This run uses the IHP SG13G2 PDK with a modified .lib file. The gates' delay, capacitance and power values were changed, so the results differ from those of the original IHP SG13G2. The other PDK files (.lef, .gds, wire RC) are unchanged.

## config.mk

```make
export PLATFORM = ihp-sg13g2
export DESIGN_NAME = sevenseg_scan_ctrl
export DESIGN_NICKNAME = d
export VERILOG_FILES = /design/src/rtl/sevenseg_scan_ctrl.sv
export SDC_FILE = /design/constraint.sdc
export NUM_CORES = 1
export LEC_CHECK = 0
export ABC_AREA = 1
export BUFFER_PORTS_ARGS = -buffer_cell sg13g2_buf_1
export CAP_MARGIN = 10
export CELL_PAD_IN_SITES_DETAIL_PLACEMENT = 0
export CELL_PAD_IN_SITES_GLOBAL_PLACEMENT = 1
export CORE_MARGIN = 20
export CORE_UTILIZATION = 40
export DETAILED_ROUTE_END_ITERATION = 12
export HOLD_SLACK_MARGIN = 0.05
export LIB_FILES = /design/modified/sg13g2_stdcell_typ_1p20V_25C.lib
export PLACE_DENSITY = 0.76
export REMOVE_ABC_BUFFERS = 1
export SLEW_MARGIN = 30
export SYNTH_ARGS = -nofsm -noshare
export SYNTH_HDL_FRONTEND = slang
export SYNTH_SLANG_ARGS = --single-unit
```

## constraint.sdc

```tcl
create_clock -name clk -period 2.7 [get_ports clk]
set_clock_uncertainty 0.2 [all_clocks]
set_input_delay 0 -clock clk [delete_from_list [all_inputs] [get_ports clk]]
set_output_delay 0 -clock clk [all_outputs]
set_load 0.01 [all_outputs]
```

## src/rtl/sevenseg_scan_ctrl.sv

```systemverilog
// Scans NUM_DIGITS common-anode digits through one shared BCD-to-7-segment decoder,
// with a dead-time blank per slot, optional leading-zero blanking and per-frame input snapshots.
module sevenseg_scan_ctrl #(
  parameter int NUM_DIGITS      = 4,
  parameter int REFRESH_DIV     = 100000,
  parameter int BLANK_CYCLES    = 1000,
  parameter int LEAD_ZERO_BLANK = 1
) (
  input  logic                            clk,
  input  logic                            rst,
  input  logic                            en,
  input  logic [4*NUM_DIGITS-1:0]         digits_bcd,
  input  logic [NUM_DIGITS-1:0]           dp_in,
  output logic [3:0]                      bcd_out,
  output logic [NUM_DIGITS-1:0]           an_out,
  output logic                            dp_out,
  output logic [$clog2(NUM_DIGITS)-1:0]   digit_idx,
  output logic                            frame_start
);

  localparam int IDX_W       = $clog2(NUM_DIGITS);
  localparam int CNT_W       = $clog2(REFRESH_DIV);
  localparam int SHOW_CYCLES = REFRESH_DIV - BLANK_CYCLES;

  typedef enum logic [1:0] {IDLE, BLANK, SHOW} state_e;

  state_e                  state_q;
  logic [CNT_W-1:0]        cnt_q;
  logic [IDX_W-1:0]        idx_q;
  logic [4*NUM_DIGITS-1:0] snap_q;
  logic [NUM_DIGITS-1:0]   dp_snap_q;
  logic [3:0]              bcd_q;
  logic [NUM_DIGITS-1:0]   an_q;
  logic                    dp_q;
  logic                    frame_start_q;

  // Digit value as sent to the decoder: 4'hF when it is a leading zero with no decimal point
  // anywhere at or above it. Digit 0 always shows.
  function automatic logic [3:0] disp_bcd(input logic [4*NUM_DIGITS-1:0] d,
                                          input logic [NUM_DIGITS-1:0]   p,
                                          input logic [IDX_W-1:0]        idx);
    logic lead_zero;
    // NOTE: blocking assignments are correct here; this is a local variable of a function.
    lead_zero = (LEAD_ZERO_BLANK != 0) && (idx != '0);
    for (int j = 0; j < NUM_DIGITS; j++) begin
      if (j >= int'(idx) && (d[4*j +: 4] != 4'd0 || p[j])) lead_zero = 1'b0;
    end
    return lead_zero ? 4'hF : d[4*idx +: 4];
  endfunction

  // bcd_q/dp_q are loaded when a BLANK slot begins, so they are stable before the anode drops.
  always_ff @(posedge clk) begin
    if (rst) begin
      // NOTE: sequential state uses non-blocking assignments; the snapshot is reset too so
      // a restart never exposes stale digits.
      state_q       <= IDLE;
      cnt_q         <= '0;
      idx_q         <= '0;
      snap_q        <= '0;
      dp_snap_q     <= '0;
      bcd_q         <= 4'hF;
      an_q          <= '1;
      dp_q          <= 1'b1;
      frame_start_q <= 1'b0;
    end else if (!en) begin
      state_q       <= IDLE;
      cnt_q         <= '0;
      idx_q         <= '0;
      bcd_q         <= 4'hF;
      an_q          <= '1;
      dp_q          <= 1'b1;
      frame_start_q <= 1'b0;
    end else begin
      frame_start_q <= 1'b0;
      case (state_q)
        IDLE: begin
          state_q       <= BLANK;
          cnt_q         <= '0;
          idx_q         <= '0;
          snap_q        <= digits_bcd;
          dp_snap_q     <= dp_in;
          bcd_q         <= disp_bcd(digits_bcd, dp_in, '0);
          dp_q          <= ~dp_in[0];
          an_q          <= '1;
          frame_start_q <= 1'b1;
        end
        BLANK: begin
          if (cnt_q == CNT_W'(BLANK_CYCLES - 1)) begin
            state_q <= SHOW;
            cnt_q   <= '0;
            an_q    <= ~(NUM_DIGITS'(1) << idx_q);
          end else begin
            cnt_q <= cnt_q + 1'b1;
          end
        end
        SHOW: begin
          if (cnt_q == CNT_W'(SHOW_CYCLES - 1)) begin
            state_q <= BLANK;
            cnt_q   <= '0;
            an_q    <= '1;
            if (idx_q == IDX_W'(NUM_DIGITS - 1)) begin
              idx_q         <= '0;
              snap_q        <= digits_bcd;
              dp_snap_q     <= dp_in;
              bcd_q         <= disp_bcd(digits_bcd, dp_in, '0);
              dp_q          <= ~dp_in[0];
              frame_start_q <= 1'b1;
            end else begin
              idx_q <= idx_q + 1'b1;
              bcd_q <= disp_bcd(snap_q, dp_snap_q, idx_q + 1'b1);
              dp_q  <= ~dp_snap_q[idx_q + 1'b1];
            end
          end else begin
            cnt_q <= cnt_q + 1'b1;
          end
        end
        default: state_q <= IDLE;
      endcase
    end
  end

  assign bcd_out     = bcd_q;
  assign an_out      = an_q;
  assign dp_out      = dp_q;
  assign digit_idx   = idx_q;
  assign frame_start = frame_start_q;

endmodule

```

## ihp-sg13g2_excerpts/config.mk

```make
# Some lines of ihp-sg13g2/config.mk
# A value set with ?= is a default, which the design's own settings replace.
export DONT_USE_CELLS += \
sg13g2_lgcp_1 \
sg13g2_sighold \
sg13g2_slgcp_1 \
sg13g2_dfrbp_2
export MIN_ROUTING_LAYER    ?= Metal2
export MAX_ROUTING_LAYER    ?= Metal5
```

## ihp-sg13g2_excerpts/tech.lef

```lef
# Some lines of ihp-sg13g2/lef/sg13g2_tech.lef
LAYER Metal2
  TYPE ROUTING ;
  DIRECTION VERTICAL ;
  PITCH 0.48 ;
  WIDTH 0.20 ;
END Metal2
LAYER Metal3
  TYPE ROUTING ;
  DIRECTION HORIZONTAL ;
  PITCH 0.42 ;
  WIDTH 0.20 ;
END Metal3
LAYER Metal4
  TYPE ROUTING ;
  DIRECTION VERTICAL ;
  PITCH 0.48 ;
  WIDTH 0.20 ;
END Metal4
LAYER Metal5
  TYPE ROUTING ;
  DIRECTION HORIZONTAL ;
  PITCH 0.42 ;
  WIDTH 0.20 ;
END Metal5
# Some lines of ihp-sg13g2/lef/sg13g2_stdcell.lef
SITE CoreSite
  CLASS CORE ;
  SIZE 0.48 BY 3.78 ;
END CoreSite
```

## ihp-sg13g2_excerpts/setRC.tcl

```tcl
# Some lines of ihp-sg13g2/setRC.tcl
# Resistance in kohm and capacitance in pF, per um of wire. Final timing uses extracted values instead.
set_layer_rc -layer Metal2 -resistance 2.53519E-03 -capacitance 1.69121E-04
set_layer_rc -layer Metal3 -resistance 1.54329E-03 -capacitance 1.82832E-04
set_layer_rc -layer Metal4 -resistance 6.31424E-04 -capacitance 1.66454E-04
set_layer_rc -layer Metal5 -resistance 6.84051E-04 -capacitance 8.57431E-05
set_wire_rc -signal -resistance 2.07259E-03 -capacitance 1.73072E-04
set_wire_rc -clock -resistance 2.48603E-03 -capacitance 1.44812E-04
```

## ihp-sg13g2_excerpts/modified/cells.lib

```liberty
/* modified .lib (not the original values) */
/* Excerpt of the modified library that the flow read. Cells: for some kinds of gate, the type with
   the most instances after synthesis of the first run. Some cells of the worst setup path after
   layout of the first run are included. Delay tables are given for some arcs of that path, cut to
   the rows and columns near its slews and loads. The other tables are samples, cut to their first
   index points. Other cells, attributes and tables are omitted. */
/* /design/modified/sg13g2_stdcell_typ_1p20V_25C.lib (modified) */
library (sg13g2_stdcell_typ_1p20V_25C) {
  delay_model : table_lookup;
  capacitive_load_unit (1,pf);
  leakage_power_unit : "1pW";
  time_unit : "1ns";
  voltage_unit : "1V";
  nom_voltage : 1.2;
  power_lut_template (POWER_7x7ds1) {
    variable_1 : input_transition_time;
    variable_2 : total_output_net_capacitance;
  }
  lu_table_template (TIMING_DELAY_7x7ds1) {
    variable_1 : input_net_transition;
    variable_2 : total_output_net_capacitance;
  }
  power_lut_template (passive_POWER_7x1ds1) {
    variable_1 : input_transition_time;
  }
  cell (sg13g2_a21oi_1) {
    area : 9.072;
    cell_leakage_power : 215.217;
    pin (Y) {
      direction : "output";
      function : "!((A1*A2)+B1)";
      max_capacitance : 0.3;
      timing () {
        related_pin : "A1";
        timing_sense : negative_unate;
        timing_type : combinational;
        cell_rise (TIMING_DELAY_7x7ds1) {
          index_1 ("0.0186, 0.0966");
          index_2 ("0.001, 0.0234");
          values ( \
            "0.0445647, 0.169768", \
            "0.0690154, 0.200604" \
          );
        }
      }
    }
    pin (A1) {
      direction : "input";
      capacitance : 0.0037674;
      rise_capacitance : 0.0037324;
      fall_capacitance : 0.0038024;
    }
    pin (A2) {
      direction : "input";
      capacitance : 0.00381186;
      rise_capacitance : 0.00386977;
      fall_capacitance : 0.00375395;
    }
    pin (B1) {
      direction : "input";
      capacitance : 0.00359786;
      rise_capacitance : 0.003686;
      fall_capacitance : 0.00350974;
    }
  }
  cell (sg13g2_and3_1) {
    area : 12.7008;
    cell_leakage_power : 404.787;
    pin (X) {
      direction : "output";
      function : "(A*B*C)";
      max_capacitance : 0.3;
      timing () {
        related_pin : "A";
        timing_sense : positive_unate;
        timing_type : combinational;
        cell_rise (TIMING_DELAY_7x7ds1) {
          index_1 ("0.0186, 0.0966");
          index_2 ("0.001, 0.0234");
          values ( \
            "0.0692233, 0.127441", \
            "0.093709, 0.15232" \
          );
        }
      }
    }
    pin (A) {
      direction : "input";
      capacitance : 0.00355001;
      rise_capacitance : 0.00354004;
      fall_capacitance : 0.00355996;
    }
    pin (B) {
      direction : "input";
      capacitance : 0.00352017;
      rise_capacitance : 0.00357914;
      fall_capacitance : 0.00346121;
    }
    pin (C) {
      direction : "input";
      capacitance : 0.00353147;
      rise_capacitance : 0.00360725;
      fall_capacitance : 0.00345569;
    }
  }
  cell (sg13g2_buf_1) {
    area : 7.2576;
    cell_leakage_power : 195.261;
    pin (X) {
      direction : "output";
      function : "A";
      max_capacitance : 0.3;
    }
    pin (A) {
      direction : "input";
      capacitance : 0.00205968;
      rise_capacitance : 0.00208638;
      fall_capacitance : 0.00203299;
    }
  }
  cell (sg13g2_dfrbpq_1) {
    area : 48.9888;
    cell_leakage_power : 1204.82;
    pin (Q) {
      direction : "output";
      function : "IQ";
      max_capacitance : 0.3;
      timing () {
        related_pin : "CLK";
        timing_sense : non_unate;
        timing_type : rising_edge;
        cell_rise (TIMING_DELAY_7x7ds1) {
          index_1 ("0.0186, 0.0966");
          index_2 ("0.001, 0.0234, 0.039");
          values ( \
            "0.0890978, 0.126287, 0.150977", \
            "0.110513, 0.14803, 0.172786" \
          );
        }
      }
    }
    pin (CLK) {
      direction : "input";
      capacitance : 0.00368367;
      rise_capacitance : 0.00394924;
      fall_capacitance : 0.00337385;
      internal_power () {
        rise_power (passive_POWER_7x1ds1) {
          index_1 ("0.0186, 0.0966");
          values ( \
            "0.0115991, 0.0111935" \
          );
        }
      }
    }
    pin (D) {
      direction : "input";
      capacitance : 0.00188809;
      rise_capacitance : 0.00187467;
      fall_capacitance : 0.00190153;
    }
    pin (RESET_B) {
      direction : "input";
      capacitance : 0.00676526;
      rise_capacitance : 0.00677846;
      fall_capacitance : 0.00675425;
    }
    ff (IQ,IQN) {
      clear : "RESET_B'";
      clocked_on : "CLK";
      next_state : "D";
    }
  }
  cell (sg13g2_dlygate4sd3_1) {
    area : 16.3296;
    pin (X) {
      direction : "output";
      function : "A";
      max_capacitance : 0.3;
      timing () {
        related_pin : "A";
        timing_sense : positive_unate;
        timing_type : combinational;
        cell_rise (TIMING_DELAY_7x7ds1) {
          index_1 ("0.0186, 0.0966, 0.174");
          index_2 ("0.001, 0.0234");
          values ( \
            "0.26914, 0.329905", \
            "0.300822, 0.361617", \
            "0.324226, 0.384956" \
          );
        }
      }
    }
    pin (A) {
      direction : "input";
      capacitance : 0.00136659;
      rise_capacitance : 0.00134968;
      fall_capacitance : 0.00138352;
    }
  }
  cell (sg13g2_inv_1) {
    area : 5.4432;
    cell_leakage_power : 170.109;
    pin (Y) {
      direction : "output";
      function : "!(A)";
      max_capacitance : 0.3;
      internal_power () {
        related_pin : "A";
        rise_power (POWER_7x7ds1) {
          index_1 ("0.0186, 0.0966");
          index_2 ("0.001, 0.0234, 0.039");
          values ( \
            "0.00180686, 0.00232351, 0.00231641", \
            "0.00180632, 0.00203591, 0.00212714" \
          );
        }
      }
    }
    pin (A) {
      direction : "input";
      capacitance : 0.0029248;
      rise_capacitance : 0.00297758;
      fall_capacitance : 0.00287202;
    }
  }
  cell (sg13g2_inv_2) {
    area : 7.2576;
    pin (Y) {
      direction : "output";
      function : "!(A)";
      max_capacitance : 0.6;
      timing () {
        related_pin : "A";
        timing_sense : negative_unate;
        timing_type : combinational;
        cell_fall (TIMING_DELAY_7x7ds1) {
          index_1 ("0.0186, 0.0966, 0.174");
          index_2 ("0.001, 0.0468");
          values ( \
            "0.00899746, 0.0372668", \
            "0.0177934, 0.0609695", \
            "0.0223403, 0.0786188" \
          );
        }
      }
    }
    pin (A) {
      direction : "input";
      capacitance : 0.00578838;
      rise_capacitance : 0.00589193;
      fall_capacitance : 0.00568482;
    }
  }
  cell (sg13g2_nand2_1) {
    area : 7.2576;
    cell_leakage_power : 121.868;
    pin (Y) {
      direction : "output";
      function : "!(A*B)";
      max_capacitance : 0.3;
    }
    pin (A) {
      direction : "input";
      capacitance : 0.00268391;
      rise_capacitance : 0.00272271;
      fall_capacitance : 0.00264512;
    }
    pin (B) {
      direction : "input";
      capacitance : 0.00276965;
      rise_capacitance : 0.00287931;
      fall_capacitance : 0.00265999;
    }
  }
  cell (sg13g2_nand2_2) {
    area : 10.8864;
    pin (Y) {
      direction : "output";
      function : "!(A*B)";
      max_capacitance : 0.6;
      timing () {
        related_pin : "A";
        timing_sense : negative_unate;
        timing_type : combinational;
        cell_fall (TIMING_DELAY_7x7ds1) {
          index_1 ("0.0186, 0.0966");
          index_2 ("0.001, 0.0468");
          values ( \
            "0.0238727, 0.110499", \
            "0.0418512, 0.146101" \
          );
        }
      }
    }
    pin (A) {
      direction : "input";
      capacitance : 0.00520021;
      rise_capacitance : 0.00528632;
      fall_capacitance : 0.0051141;
    }
    pin (B) {
      direction : "input";
      capacitance : 0.00531321;
      rise_capacitance : 0.00553565;
      fall_capacitance : 0.00509077;
    }
  }
  cell (sg13g2_nor2_1) {
    area : 7.2576;
    cell_leakage_power : 151.75;
    pin (Y) {
      direction : "output";
      function : "!(A+B)";
      max_capacitance : 0.3;
      internal_power () {
        related_pin : "B";
        rise_power (POWER_7x7ds1) {
          index_1 ("0.0186, 0.0966");
          index_2 ("0.001, 0.0234, 0.039");
          values ( \
            "0.00221144, 0.00262507, 0.00262755", \
            "0.00212886, 0.0023743, 0.00240947" \
          );
        }
      }
    }
    pin (A) {
      direction : "input";
      capacitance : 0.00325353;
      rise_capacitance : 0.00322303;
      fall_capacitance : 0.00328402;
    }
    pin (B) {
      direction : "input";
      capacitance : 0.00312339;
      rise_capacitance : 0.00320226;
      fall_capacitance : 0.00304451;
    }
  }
  cell (sg13g2_nor2_2) {
    area : 10.8864;
    pin (Y) {
      direction : "output";
      function : "!(A+B)";
      max_capacitance : 0.3;
      timing () {
        related_pin : "B";
        timing_sense : negative_unate;
        timing_type : combinational;
        cell_rise (TIMING_DELAY_7x7ds1) {
          index_1 ("0.0186, 0.0966");
          index_2 ("0.001, 0.0234");
          values ( \
            "0.0167729, 0.0536313", \
            "0.0278558, 0.0719507" \
          );
        }
      }
    }
    pin (A) {
      direction : "input";
      capacitance : 0.00620955;
      rise_capacitance : 0.00616063;
      fall_capacitance : 0.00625847;
    }
    pin (B) {
      direction : "input";
      capacitance : 0.00599662;
      rise_capacitance : 0.0061537;
      fall_capacitance : 0.00583954;
    }
  }
  cell (sg13g2_o21ai_1) {
    area : 9.072;
    cell_leakage_power : 229.218;
    pin (Y) {
      direction : "output";
      function : "!((A1+A2)*B1)";
      max_capacitance : 0.3;
      timing () {
        related_pin : "A1";
        timing_sense : negative_unate;
        timing_type : combinational;
        cell_rise (TIMING_DELAY_7x7ds1) {
          index_1 ("0.0186, 0.0966");
          index_2 ("0.001, 0.0234");
          values ( \
            "0.0494627, 0.165484", \
            "0.0705577, 0.189464" \
          );
        }
      }
    }
    pin (A1) {
      direction : "input";
      capacitance : 0.00424815;
      rise_capacitance : 0.00436487;
      fall_capacitance : 0.00413144;
    }
    pin (A2) {
      direction : "input";
      capacitance : 0.00420916;
      rise_capacitance : 0.0044447;
      fall_capacitance : 0.00397361;
    }
    pin (B1) {
      direction : "input";
      capacitance : 0.00404413;
      rise_capacitance : 0.00415752;
      fall_capacitance : 0.00393075;
    }
  }
  cell (sg13g2_tiehi) {
    area : 7.2576;
    cell_leakage_power : 74.3246;
    pin (L_HI) {
      direction : "output";
      function : "1";
    }
  }
  cell (sg13g2_xnor2_1) {
    area : 14.5152;
    cell_leakage_power : 276.569;
    pin (Y) {
      direction : "output";
      function : "!(A^B)";
      max_capacitance : 0.3;
      timing () {
        related_pin : "A";
        timing_sense : non_unate;
        timing_type : combinational;
        cell_rise (TIMING_DELAY_7x7ds1) {
          index_1 ("0.0186, 0.0966");
          index_2 ("0.001, 0.0234, 0.039");
          values ( \
            "0.0473246, 0.162181, 0.240422", \
            "0.0712859, 0.190167, 0.268725" \
          );
        }
      }
    }
    pin (A) {
      direction : "input";
      capacitance : 0.00517205;
      rise_capacitance : 0.00520258;
      fall_capacitance : 0.00514151;
    }
    pin (B) {
      direction : "input";
      capacitance : 0.00468125;
      rise_capacitance : 0.00470084;
      fall_capacitance : 0.00466165;
    }
  }
}
```

Results with the modified .lib:
-- Cells and area after synthesis of the first run, for the excerpt's cell types
- cells by type (cell ; number ; area (µm²)):
    nor2_1 ; 99 ; 718.5
    inv_1 ; 50 ; 272.2
    dfrbpq_1 ; 46 ; 2253.5
    a21oi_1 ; 17 ; 154.2
    nand2_1 ; 14 ; 101.6
    xnor2_1 ; 4 ; 58.1
    nand2_2 ; 4 ; 43.5
    nor2_2 ; 4 ; 43.5
    buf_1 ; 4 ; 29.0
    inv_2 ; 4 ; 29.0
    o21ai_1 ; 2 ; 18.1
    and3_1 ; 1 ; 12.7
    tiehi ; 1 ; 7.3
    other types (12) ; 84 ; 858.0
    all cells ; 334 ; 4599.3

-- Cell delays on the worst setup path of the routed design of the first run
Extracted parasitics: loads include the wires, and delays are computed at the effective capacitance, not at the whole load.
- path type: flip-flop to flip-flop
- launch clock arrival: 0.1747 ns
- arc by arc (cell ; arc ; transitions ; input wire delay (ns) ; input slew (ns) ; load capacitance (pF) ; arc delay (ns) ; output arrival (ns)):
    dfrbpq_1 ; CLK to Q ; rise to rise ; 0.0000 ; 0.0372 ; 0.0023 ; 0.0964 ; 0.2711
    dlygate4sd3_1 ; A to X ; rise to rise ; 0.0000 ; 0.0125 ; 0.0108 ; 0.2933 ; 0.5644
    nand2_2 ; B to Y ; rise to fall ; 0.0001 ; 0.0491 ; 0.0140 ; 0.0623 ; 0.6267
    inv_2 ; A to Y ; fall to rise ; 0.0001 ; 0.0462 ; 0.0117 ; 0.0214 ; 0.6482
    nand2_2 ; A to Y ; rise to fall ; 0.0001 ; 0.0181 ; 0.0151 ; 0.0503 ; 0.6986
    nor2_2 ; B to Y ; fall to rise ; 0.0001 ; 0.0481 ; 0.0099 ; 0.0366 ; 0.7354
    nand2_2 ; A to Y ; rise to fall ; 0.0001 ; 0.0328 ; 0.0062 ; 0.0374 ; 0.7728
    nor3_2 ; C to Y ; fall to rise ; 0.0000 ; 0.0319 ; 0.0124 ; 0.0551 ; 0.8280
    nor2_2 ; B to Y ; rise to fall ; 0.0001 ; 0.0601 ; 0.0187 ; 0.0325 ; 0.8606
    nor2_2 ; B to Y ; fall to rise ; 0.0002 ; 0.0239 ; 0.0120 ; 0.0357 ; 0.8965
    inv_2 ; A to Y ; rise to fall ; 0.0002 ; 0.0356 ; 0.0361 ; 0.0347 ; 0.9314
    nor2_2 ; B to Y ; fall to rise ; 0.0005 ; 0.0332 ; 0.0093 ; 0.0330 ; 0.9649
    inv_2 ; A to Y ; rise to fall ; 0.0001 ; 0.0304 ; 0.0410 ; 0.0362 ; 1.0012
    buf_1 ; A to X ; fall to fall ; 0.0010 ; 0.0365 ; 0.0341 ; 0.1086 ; 1.1108
    nor2_1 ; B to Y ; fall to rise ; 0.0004 ; 0.0865 ; 0.0021 ; 0.0338 ; 1.1449
    dlygate4sd3_1 ; A to X ; rise to rise ; 0.0000 ; 0.0268 ; 0.0135 ; 0.3063 ; 1.4513
    nor3_2 ; C to Y ; rise to fall ; 0.0002 ; 0.0573 ; 0.0079 ; 0.0229 ; 1.4744
    dlygate4sd3_1 ; A to X ; fall to fall ; 0.0001 ; 0.0300 ; 0.0035 ; 0.2916 ; 1.7662
- arrival time: 1.7662 ns
- required time: 2.6138 ns
- setup slack: 0.8476 ns

Results with the modified .lib:
==> qor.log, run 1 <==
[status] result of the run finished, final reports clean
[pwr] worst ir drop on vdd 0.00208 V
[routing] Via density 5.04
[timing] sum of negative setup slack 0 ns
[routing] final antenna-violating net count 0
[cts] CTS tree done
[cts] Sinks on Clock Net 46
[cts] CTS H-Tree Depth 3
[place] final HPWL from detailed placement 6.66 mm
[hold_path] worst hold path class register to register
[global_routing] total congestion overflow 0
[timing] share of the clock period used by the worst path after layout 68.6%
[routing] wire length on Metal2 5.57 mm
[routing] amount of wire on Metal4 after detailed routing 339 microns
[routing] average wire per standard cell 19.9 microns
[die] Placeable Area 10900 sq um
[synth] share of synthesized area spent on multiplexers 0%
[pwr] power density over the cells 206 nW/um^2
[cells_and_area] antenna fix cells 0
[place] Placed Area 5150 sq um
[synth] Netlist cell types 25
[worst_setup_path] dominant cell type by count on the critical path nor2_2
[timing] Slew Viols, Final 0
[global_routing] maximum number of pins on one net before global-route repair 9
[pwr] Static Leak 442 nW
[routing] via count of the routed design 2663
[global_routing] Tot GR Track Use 6.88%
[worst_setup_path] Largest stage delay, worst path 0.31 ns
[routing] count of TritonRoute iterations in the first routing pass 4
[routing] number of design rule violations left after detail routing 0
[cts] Max clock buf depth 2
[worst_setup_path] cells traversed along the worst timing path dlygate4sd3_1 > nand2_2 > inv_2 > nand2_2 > nor2_2 > nand2_2 > nor3_2 > nor2_2 > nor2_2 > inv_2 > nor2_2 > inv_2 > buf_1 > nor2_1 > dlygate4sd3_1 > nor3_2 > dlygate4sd3_1
[die] Vert. Die Dim 147 microns
[place] port buffer count 34
[synth] synthesized-area fraction occupied by ao, oa, aoi and oai cells 5.24%
[die] number of top-level design ports 35
[cts] clock transition time at the flip-flop clock pins of the worst setup and hold paths 0.04 ns
[timing] transition at the pin with the smallest max-transition slack 0.290 ns
[die] tap cells 0
[global_routing] antenna violations before repair 0
[synth] synthesized instance count 334
[worst_setup_path] required time reported for the critical path endpoint 2.61 ns
[timing] endpoints failing hold 0
[worst_setup_path] CP max-delay cell dlygate4sd3_1
[routing] First DRT Iteration DRCs 196
[global_routing] first-pass GRT wire length 16.6 mm
[timing] RSZ-0062 raised after global routing false
[synth] YS warnings 1
[worst_setup_path] critical path type register to register
[timing] final setup violating endpoints 0
[timing] pins over their fanout limit 0
[cts] post-CTS sizing 0
[cells_and_area] most common library cell in the layout ignoring fill and taps dlygate4sd3_1
[global_routing] via count of the first global-routing pass 2742
[run] max-cap viol count 0
[synth] main combinational cell family by area after synthesis simple AND/OR/NAND/NOR gates
[worst_setup_path] arrival time at the worst endpoint 1.77 ns
[synth] simple-gate share of the synthesized area 35.6%
[synth] ranking of synthesized cells by area dfrbpq_1 49%, nor2_1 16%, nor3_1 8.9%
[worst_setup_path] nature of the critical path endpoint register
[timing] final critical-path required period 1.85 ns
[cts] Num CTS Buffers 9
[place] number of placed instances, taps included 415
[cells_and_area] count of filler cells inserted in the layout 565
[cts] root buffer cell buf_4
[synth] xor and xnor area share after synthesis 1.26%
[synth] sequential cell area fraction in the yosys report 49.0%
[die] DIE WIDTH 147 microns
[place] RePlAce Congestion 0.518
[routing] routed wire length 10.5 mm
[die] Site Rows 27
[cells_and_area] fraction of final layout cells with drive strength greater than 1 5.11%
[synth] Netlist Area Pre-Place 4600 sq um
[die] total die area 21700 sq um
[cells_and_area] layout overhead on the synthesized area 51.6%
[cts] latest clock arrival within the worst-skew pair 0.18 ns
[worst_setup_path] sort of element at the start of the critical path register
[cells_and_area] non-filler instance count after layout 528
[synth] Post-Synthesis Mean Instance Area 13.8 sq um
[timing] worst slew slack as a fraction of its limit 88.4%
[synth] post-synthesis register bit count 46
[die] Initial Utilization 42.1%
[timing] FMAX 0.540 GHz
[synth] share of the synthesized area in the top cell type 49.0%
[synth] cell taking the most area after synthesis dfrbpq_1
[cells_and_area] commonest cells after routing, fill and taps aside 102 x dlygate4sd3_1, 99 x nor2_1, 50 x inv_1
[worst_setup_path] top fanout value on the critical path 8
[cells_and_area] Finished Cell Area 6970 sq um
[routing] Metal3 routed wirelength 4.58 mm
[cells_and_area] number of nets in the layout 551
-- per-layer routing --
metal / track usage [%] / up-vias / part of all wire, %
Metal5: 0 / - / 0
Metal4: 0.0856 / 0 / 3.2
Metal3: 10.6 / 54 / 44
Metal2: 17.7 / 1175 / 53
Metal1: - / 1434 / -
-- flip-flops by register name (all words and copies together), names as in the netlist --
signal	count
an_out	4
bcd_out	4
snap_q	12
cnt_q	17
dp_out	1
state_q	2
dp_snap_q	3
frame_start	1
digit_idx	2
-- final timing paths --
kind / start / depth (start not counted) / end / slack, ns
setup / recovery: cnt_q[1]$_SDFFE_PP0P_ / 17 / snap_q[14]$_SDFFE_PP0P_ / 0.85
hold / removal: bcd_out[2]$_SDFFE_PP1P_ / 3 / bcd_out[2]$_SDFFE_PP1P_ / 0.05
hold reg to reg: bcd_out[2]$_SDFFE_PP1P_ / 3 / bcd_out[2]$_SDFFE_PP1P_ / 0.05
setup reg to reg: cnt_q[1]$_SDFFE_PP0P_ / 17 / snap_q[14]$_SDFFE_PP0P_ / 0.85
-- worst max-delay path, delay by kind of cell (launching register included) --
kind | cells | cell delay, ns
simple gates | 10 | 0.40
buf+inv | 7 | 1.09
flops | 1 | 0.10
-- kinds of logic (layout without fill, tap and decap cells) --
family	count (synthesis)	count (layout)
DFF	46	46
buffers and inverters	62	211
xor gates and xnor gates	4	4
AOI/OAI and AO/OA	25	25
and+or+nand+nor	196	196
other	1	46
-- cells in the mapped netlist --
cell	instances
a21oi_1	17
a221oi_1	1
a22oi_1	5
and2_1	1
and3_1	1
buf_1	4
buf_2	1
buf_4	1
buf_8	2
dfrbpq_1	46
inv_1	50
inv_2	4
nand2_1	14
nand2_2	4
nand3_1	5
nor2_1	99
nor2_2	4
nor2b_1	12
nor3_1	45
nor3_2	3
nor4_1	7
nor4_2	1
o21ai_1	2
tiehi	1
xnor2_1	4
-- timing repair --
item	CTS	global route
endpoints found under the hold margin	46	0
hold buffers	102	0
setup buffers	0	0
-- metrics by stage --
step / utilization, % / total power [mW] / setup WS (ns) / hold WS, ns
6_report: 63.8 / 1.44 / 0.848 / 0.0470
3_5_place_dp: 47.1 / 1.08 / 1.59 / -0.0941
3_3_place_gp: 47.1 / 1.08 / 1.62 / -0.0927
2_1_floorplan: - / 1.05 / 1.77 / -0.169
5_1_grt: 63.8 / 1.49 / 0.749 / 0.0555
4_1_cts: 63.8 / 1.44 / 0.878 / 0.0510
-- area by class of cell --
class / instances / area [sq um] / area share [%]
Sequential cell: 46 / 2250 / 32.3
Timing Repair Buffer: 146 / 1980 / 28.5
Multi-Input combinational cell: 225 / 1940 / 27.8
Tie cell: 46 / 334 / 4.79
Inverter: 54 / 301 / 4.32
Clock buffer: 11 / 160 / 2.29
-- power breakdown --
group,switching [mW],internal [mW],total [mW]
registers,0.0116,0.978,0.989
clock network,0.176,0.126,0.302
logic,0.0647,0.0821,0.147
No activity file was read; power rests on OpenSTA's default activity.
==> inputs of run 2 (changes only) <==
- ABC_AREA: 1 -> 0
- PLACE_DENSITY: 0.76 -> 0.77
- clock period: 2.7 -> 1.6 ns (I/O delays scaled with it)
Results with the modified .lib:
==> qor.log, run 2 <==
[synth] ranking of synthesized cells by area dfrbpq_1 45%, a21oi_1 8.3%, o21ai_1 7.6% [was dfrbpq_1 49%, nor2_1 16%, nor3_1 8.9%]
[timing] final critical-path required period 1.52 ns [was 1.85 ns]
[cells_and_area] antenna fix cells 0 [unchanged]
[run] max-cap viol count 0 [unchanged]
[synth] cell taking the most area after synthesis dfrbpq_1 [unchanged]
[synth] Post-Synthesis Mean Instance Area 14.9 sq um [was 13.8 sq um]
[synth] Netlist cell types 30 [was 25]
[cts] Max clock buf depth 2 [unchanged]
[hold_path] worst hold path class register to register [unchanged]
[cells_and_area] layout overhead on the synthesized area 40.9% [was 51.6%]
[timing] RSZ-0062 raised after global routing false [unchanged]
[routing] average wire per standard cell 22.2 microns [was 19.9 microns]
[pwr] power density over the cells 335 nW/um^2 [was 206 nW/um^2]
[worst_setup_path] critical path's top delay family simple AND/OR/NAND/NOR gates [was buffers and inverters]
[worst_setup_path] Largest stage delay, worst path 0.30 ns [was 0.31 ns]
[synth] most used standard cells in the synthesized netlist 46 x a21oi_1, 46 x dfrbpq_1, 42 x o21ai_1 [was 99 x nor2_1, 50 x inv_1, 46 x dfrbpq_1]
[timing] final setup violating endpoints 0 [unchanged]
[cells_and_area] number of nets in the layout 537 [was 551]
[pwr] Static Leak 496 nW [was 442 nW]
[cells_and_area] Most flops, register cnt_q [unchanged]
[routing] Via density 5.80 [was 5.04]
[timing] worst slew slack as a fraction of its limit 89.6% [was 88.4%]
[global_routing] total congestion overflow 0 [unchanged]
[worst_setup_path] nature of the critical path endpoint register [unchanged]
[place] final HPWL from detailed placement 7.80 mm [was 6.66 mm]
[global_routing] Metal2 global-route usage 17.1% [was 17.7%]
[global_routing] GRT Metal3 Usage 10.9% [was 10.6%]
[synth] share of synthesized area spent on multiplexers 0% [unchanged]
[synth] sequential cell area fraction in the yosys report 44.8% [was 49.0%]
[pwr] worst ir drop on vdd 0.00491 V [was 0.00208 V]
[timing] transition at the pin with the smallest max-transition slack 0.260 ns [was 0.290 ns]
[die] total die area 23200 sq um [was 21700 sq um]
[cts] clock transition time at the flip-flop clock pins of the worst setup and hold paths 0.04 ns [about the same]
[synth] Netlist Area Pre-Place 5030 sq um [was 4600 sq um]
[synth] post-synthesis register bit count 46 [unchanged]
[cells_and_area] largest registers ranked by flip-flop count cnt_q (17), snap_q (12) [unchanged]
[timing] pins over their fanout limit 0 [unchanged]
[worst_setup_path] required time reported for the critical path endpoint 1.51 ns [was 2.61 ns]
[synth] simple-gate share of the synthesized area 25.7% [was 35.6%]
[place] port buffer count 34 [unchanged]
[cts] Sinks on Clock Net 46 [unchanged]
[timing] share of the clock period used by the worst path after layout 94.7% [was 68.6%]
[synth] main combinational cell family by area after synthesis simple AND/OR/NAND/NOR gates [unchanged]
[die] Site Rows 28 [was 27]
[status] result of the run finished, final reports clean [unchanged]
[synth] xor and xnor area share after synthesis 1.73% [was 1.26%]
[die] number of top-level design ports 35 [unchanged]
[routing] routed wire length 11.4 mm [was 10.5 mm]
[cts] latest clock arrival within the worst-skew pair 0.18 ns [about the same]
[cts] CTS tree done [unchanged]
[synth] synthesized-area fraction occupied by ao, oa, aoi and oai cells 21.0% [was 5.24%]
[synth] YS warnings 1 [unchanged]
[global_routing] global-route Metal4 utilization 0.315% [was 0.0856%]
[synth] Main synth FF type dfrbpq_1 [unchanged]
[global_routing] most crowded layer after global routing Metal2 [unchanged]
[global_routing] Tot GR Track Use 6.88% [about the same]
[global_routing] antenna violations before repair 0 [unchanged]
[worst_setup_path] critical path type register to register [unchanged]
[die] Vert. Die Dim 152 microns [was 147 microns]
[cells_and_area] most common library cell in the layout ignoring fill and taps dlygate4sd3_1 [unchanged]
[routing] First DRT Iteration DRCs 214 [was 196]
[place] RePlAce Congestion 0.507 [was 0.518]
[timing] Slew Viols, Final 0 [unchanged]
[routing] final antenna-violating net count 0 [unchanged]
[synth] share of the synthesized area in the top cell type 44.8% [was 49.0%]
[worst_setup_path] top fanout value on the critical path 7 [was 8]
[global_routing] first-pass GRT wire length 18.6 mm [was 16.6 mm]
[worst_setup_path] Worst Path Buf+Inv 2 [was 7]
[synth] synthesized instance count 337 [was 334]
[global_routing] via count of the first global-routing pass 3061 [was 2742]
[worst_setup_path] cells traversed along the worst timing path and3_1 > and4_2 > buf_2 > nand2_1 > a221oi_1 > o21ai_1 > dlygate4sd3_1 [was dlygate4sd3_1 > nand2_2 > inv_2 > nand2_2 > nor2_2 > nand2_2 > nor3_2 > nor2_2 > nor2_2 > inv_2 > nor2_2 > inv_2 > buf_1 > nor2_1 > dlygate4sd3_1 > nor3_2 > dlygate4sd3_1]
[cts] CTS H-Tree Depth 3 [unchanged]
[die] tap cells 0 [unchanged]
[timing] endpoints failing hold 0 [unchanged]
[global_routing] maximum number of pins on one net before global-route repair 9 [unchanged]
[die] DIE WIDTH 152 microns [was 147 microns]
[timing] sum of negative setup slack 0 ns [unchanged]
[cts] Num CTS Buffers 9 [unchanged]
[cells_and_area] flip-flop count of the largest register after layout 17 [unchanged]
[cells_and_area] fraction of final layout cells with drive strength greater than 1 3.89% [was 5.11%]
[cts] root buffer cell buf_4 [unchanged]
[worst_setup_path] CP max-delay cell dlygate4sd3_1 [unchanged]
[timing] FMAX 0.660 GHz [was 0.540 GHz]
[worst_setup_path] arrival time at the worst endpoint 1.43 ns [was 1.77 ns]
[die] Placeable Area 11800 sq um [was 10900 sq um]
[worst_setup_path] sort of element at the start of the critical path register [unchanged]
[timing] post-route worst hold slack 0.0586 ns [was 0.0470 ns]
[cells_and_area] commonest cells after routing, fill and taps aside 84 x dlygate4sd3_1, 59 x buf_1, 46 x a21oi_1, 46 x dfrbpq_1, 46 x tiehi [was 102 x dlygate4sd3_1, 99 x nor2_1, 50 x inv_1]
[routing] via count of the routed design 2980 [was 2663]
[routing] count of TritonRoute iterations in the first routing pass 4 [unchanged]
[die] Initial Utilization 42.5% [was 42.1%]
[routing] number of design rule violations left after detail routing 0 [unchanged]
## run 2: cell count changes after synthesis, moves of 7 or more
cell | before | now
a221oi_1 | 1 | 8
inv_1 | 50 | 10
and2_1 | 1 | 14
buf_1 | 4 | 14
nor3_1 | 45 | 21
nor2b_1 | 12 | 5
nor2_1 | 99 | 22
nand2b_1 | 0 | 9
a21oi_1 | 17 | 46
o21ai_1 | 2 | 42
nand3_1 | 5 | 28
## run 2: layout make-up
type,count,area (sq um)
clock buffers,11,160
fillers,652,4740
tie cells,46,334
inverters,10,54.4
flip-flops and latches,46,2250
multi-input cells,254,2440
repair buffers,147,1850
## run 2: worst paths after layout
path,start,slack (ns),cells after the start,to
max,cnt_q[0]$_SDFFE_PP0P_,0.08,7,cnt_q[4]$_SDFFE_PP0P_
min,cnt_q[15]$_SDFFE_PP0P_,0.06,1,cnt_q[15]$_SDFFE_PP0P_
max reg2reg,cnt_q[0]$_SDFFE_PP0P_,0.08,7,cnt_q[4]$_SDFFE_PP0P_
min reg2reg,cnt_q[15]$_SDFFE_PP0P_,0.06,1,cnt_q[15]$_SDFFE_PP0P_
## run 2: logic make-up (layout without fill, tap and decap cells)
group                  count (synthesis)  after routing
AO/OA/AOI/OAI                        108            108
XOR/XNOR                               6              6
buffers and inverters                 36            168
flip-flops                            46             46
other                                  1             46
AND/OR/NAND/NOR                      140            140
## run 2: through the flow
stage               std cells  util, %  setup WS (ns)  area [sq um]  power, mW
floorplan                 356        -          0.314          5080       1.75
global placement          417     46.8          0.277          5540       1.80
detailed placement        417     46.8          0.248          5540       1.80
CTS                       512     59.7        0.00799          7070       2.39
global route              514     59.9        0.00987          7090       2.45
finish                    514     59.9         0.0841          7090       2.38
## run 2: per-layer routing
metal / part of all wire [%] / wire (microns) / up-vias
Metal1: - / - / 1564
Metal2: 51 / 5780 / 1358
Metal3: 46 / 5250 / 56
Metal4: 3.3 / 379 / 2
Metal5: 0.035 / 4 / -
## run 2: timing repair
action | 4_1_cts | 5_1_grt
hold buffers | 84 | 0
endpoints found under the hold margin | 44 | 0
resized for setup | 0 | 2
setup endpoints to repair | 0 | 8
setup buffers | 0 | 2
## run 2: power breakdown
part           switching (mW)  internal, mW
logic                   0.104         0.106
clock network           0.302         0.213
registers              0.0138          1.64
==> inputs of run 3 (changes only) <==
- CTS_CLUSTER_DIAMETER: default -> 60
- PLACE_DENSITY: 0.77 -> 0.74
- SLEW_MARGIN: 30 -> 20
- clock period: 1.6 -> 1.4 ns (I/O delays scaled with it)
Results with the modified .lib:
==> qor.log, run 3 (synthesis gave the netlist of run 2 again) <==
[routing] First DRT Iteration DRCs 190 [was 214]
[place] final HPWL from detailed placement 7.98 mm [was 7.80 mm]
[pwr] Static Leak 496 nW [about the same]
[timing] final setup violating endpoints 0 [unchanged]
[die] total die area 23200 sq um [unchanged]
[place] minimum setup slack after placement 0.122 ns [was 0.248 ns]
[cells_and_area] Most flops, register cnt_q [unchanged]
[timing] post-route worst hold slack 0.0576 ns [was 0.0586 ns]
[status] result of the run finished, final reports clean [unchanged]
[worst_setup_path] nature of the critical path endpoint register [unchanged]
[pwr] power density over the cells 385 nW/um^2 [was 335 nW/um^2]
[die] Site Rows 28 [unchanged]
[timing] Slew Viols, Final 0 [unchanged]
[pwr] final total power 2.71 mW [was 2.38 mW]
[timing] endpoints failing hold 0 [unchanged]
[timing] pins over their fanout limit 0 [unchanged]
[global_routing] antenna violations before repair 0 [unchanged]
[worst_setup_path] sort of element at the start of the critical path register [unchanged]
[timing] RSZ-0062 raised after global routing false [unchanged]
[worst_setup_path] critical path type register to register [unchanged]
[cts] Num CTS Buffers 9 [unchanged]
[cts] CTS H-Tree Depth 3 [unchanged]
[cts] Max clock buf depth 2 [unchanged]
[worst_setup_path] arrival time at the worst endpoint 1.23 ns [was 1.43 ns]
[die] tap cells 0 [unchanged]
[place] number of placed instances, taps included 420 [was 417]
[routing] count of TritonRoute iterations in the first routing pass 4 [unchanged]
[worst_setup_path] required time reported for the critical path endpoint 1.31 ns [was 1.51 ns]
[routing] Via density 5.81 [was 5.80]
[cells_and_area] most common library cell in the layout ignoring fill and taps dlygate4sd3_1 [unchanged]
[worst_setup_path] top fanout value on the critical path 8 [was 7]
[die] Initial Utilization 42.5% [unchanged]
[cells_and_area] count of filler cells inserted in the layout 668 [was 652]
[place] port buffer count 34 [unchanged]
[routing] average wire per standard cell 22.3 microns [was 22.2 microns]
[routing] number of design rule violations left after detail routing 0 [unchanged]
[routing] final antenna-violating net count 0 [unchanged]
[cells_and_area] fraction of final layout cells with drive strength greater than 1 3.52% [was 3.89%]
[global_routing] first-pass GRT wire length 19.0 mm [was 18.6 mm]
[timing] transition at the pin with the smallest max-transition slack 0.213 ns [was 0.260 ns]
[cells_and_area] layout overhead on the synthesized area 39.7% [was 40.9%]
[timing] sum of negative setup slack 0 ns [unchanged]
[cells_and_area] largest registers ranked by flip-flop count cnt_q (17), snap_q (12) [unchanged]
[die] Placeable Area 11800 sq um [unchanged]
[routing] wire length on Metal2 5.56 mm [was 5.78 mm]
[global_routing] maximum number of pins on one net before global-route repair 9 [unchanged]
[cts] CTS tree done [unchanged]
[timing] final critical-path required period 1.32 ns [was 1.52 ns]
[routing] via count of the routed design 2968 [was 2980]
[hold_path] worst hold path class register to register [unchanged]
[cells_and_area] flip-flop count of the largest register after layout 17 [unchanged]
[global_routing] Tot GR Track Use 6.98% [was 6.88%]
[cts] root buffer cell buf_4 [unchanged]
[global_routing] via count of the first global-routing pass 3153 [was 3061]
[routing] routed wire length 11.4 mm [about the same]
[cells_and_area] commonest cells after routing, fill and taps aside 80 x dlygate4sd3_1, 62 x buf_1, 46 x a21oi_1, 46 x dfrbpq_1, 46 x tiehi [was 84 x dlygate4sd3_1, 59 x buf_1, 46 x a21oi_1, 46 x dfrbpq_1, 46 x tiehi]
[timing] FMAX 0.757 GHz [was 0.660 GHz]
[routing] amount of wire on Metal4 after detailed routing 220 microns [was 379 microns]
[cells_and_area] number of nets in the layout 534 [was 537]
[timing] Setup WS post-layout 0.0782 ns [was 0.0841 ns]
[place] RePlAce Congestion 0.512 [was 0.507]
[cells_and_area] antenna fix cells 0 [unchanged]
[cts] Sinks on Clock Net 46 [unchanged]
[die] DIE WIDTH 152 microns [unchanged]
[die] number of top-level design ports 35 [unchanged]
[cts] clock transition time at the flip-flop clock pins of the worst setup and hold paths 0.04 ns [about the same]
[routing] Metal3 routed wirelength 5.62 mm [was 5.25 mm]
[cells_and_area] non-filler instance count after layout 511 [was 514]
[timing] worst slew slack as a fraction of its limit 91.5% [was 89.6%]
[cts] latest clock arrival within the worst-skew pair 0.18 ns [about the same]
[pwr] worst ir drop on vdd 0.00722 V [was 0.00491 V]
[die] Vert. Die Dim 152 microns [unchanged]
[run] max-cap viol count 0 [unchanged]
[global_routing] total congestion overflow 0 [unchanged]
[timing] share of the clock period used by the worst path after layout 94.4% [was 94.7%]
-- run 3: final timing paths --
kind / from / end / slack [ns] / cells after the start
worst min-delay path: cnt_q[8]$_SDFFE_PP0P_ / cnt_q[8]$_SDFFE_PP0P_ / 0.06 / 2
worst min register to register: cnt_q[8]$_SDFFE_PP0P_ / cnt_q[8]$_SDFFE_PP0P_ / 0.06 / 2
worst max-delay path: state_q[0]$_SDFFE_PP0P_ / cnt_q[11]$_SDFFE_PP0P_ / 0.08 / 7
worst max register to register: state_q[0]$_SDFFE_PP0P_ / cnt_q[11]$_SDFFE_PP0P_ / 0.08 / 7
-- run 3: report_power, final --
| group | total (mW) | internal, mW | switching [mW] |
|---|---|---|---|
| clock network | 0.586 | 0.243 | 0.342 |
| logic | 0.236 | 0.118 | 0.118 |
| registers | 1.88 | 1.87 | 0.0138 |
-- run 3: repair_timing --
| action | in CTS | in global routing |
|---|---|---|
| hold buffers | 80 | 0 |
| setup buffers | 0 | 0 |
| endpoints found under the setup margin | 0 | 1 |
| hold endpoints to repair | 44 | 0 |
| resized for setup | 0 | 1 |
-- run 3: area by class of cell --
class	instances	area (sq um)	share of cell area [%]
multi-input combinational	254	2450	34.9
timing repair buffer	144	1780	25.3
tie	46	334	4.75
sequential	46	2250	32.0
clock buffer	11	160	2.27
inverter	10	54.4	0.774
-- run 3: through the flow --
step	util (%)	cell area, sq um
4_1_cts	59.3	7020
3_5_place_dp	46.9	5560
5_1_grt	59.4	7030
2_1_floorplan	-	5080
3_3_place_gp	46.9	5560
6_report	59.4	7030
-- run 3: routing by layer --
metal   vias up  GRT usage, %  part of all wire [%]
Metal1     1555             -                     -
Metal3       51          12.0                    49
Metal2     1362          16.4                    49
Metal5        -             0                     0
Metal4        0             0                   1.9
-- run 3: worst max-delay path, cell delays in order, from the launching register on --
cell           delay, ns
dfrbpq_1            0.14
buf_1               0.13
and2_1              0.15
nor4_2              0.10
and2_1              0.12
a21oi_1             0.07
dlygate4sd3_1       0.31
nor3_1              0.04
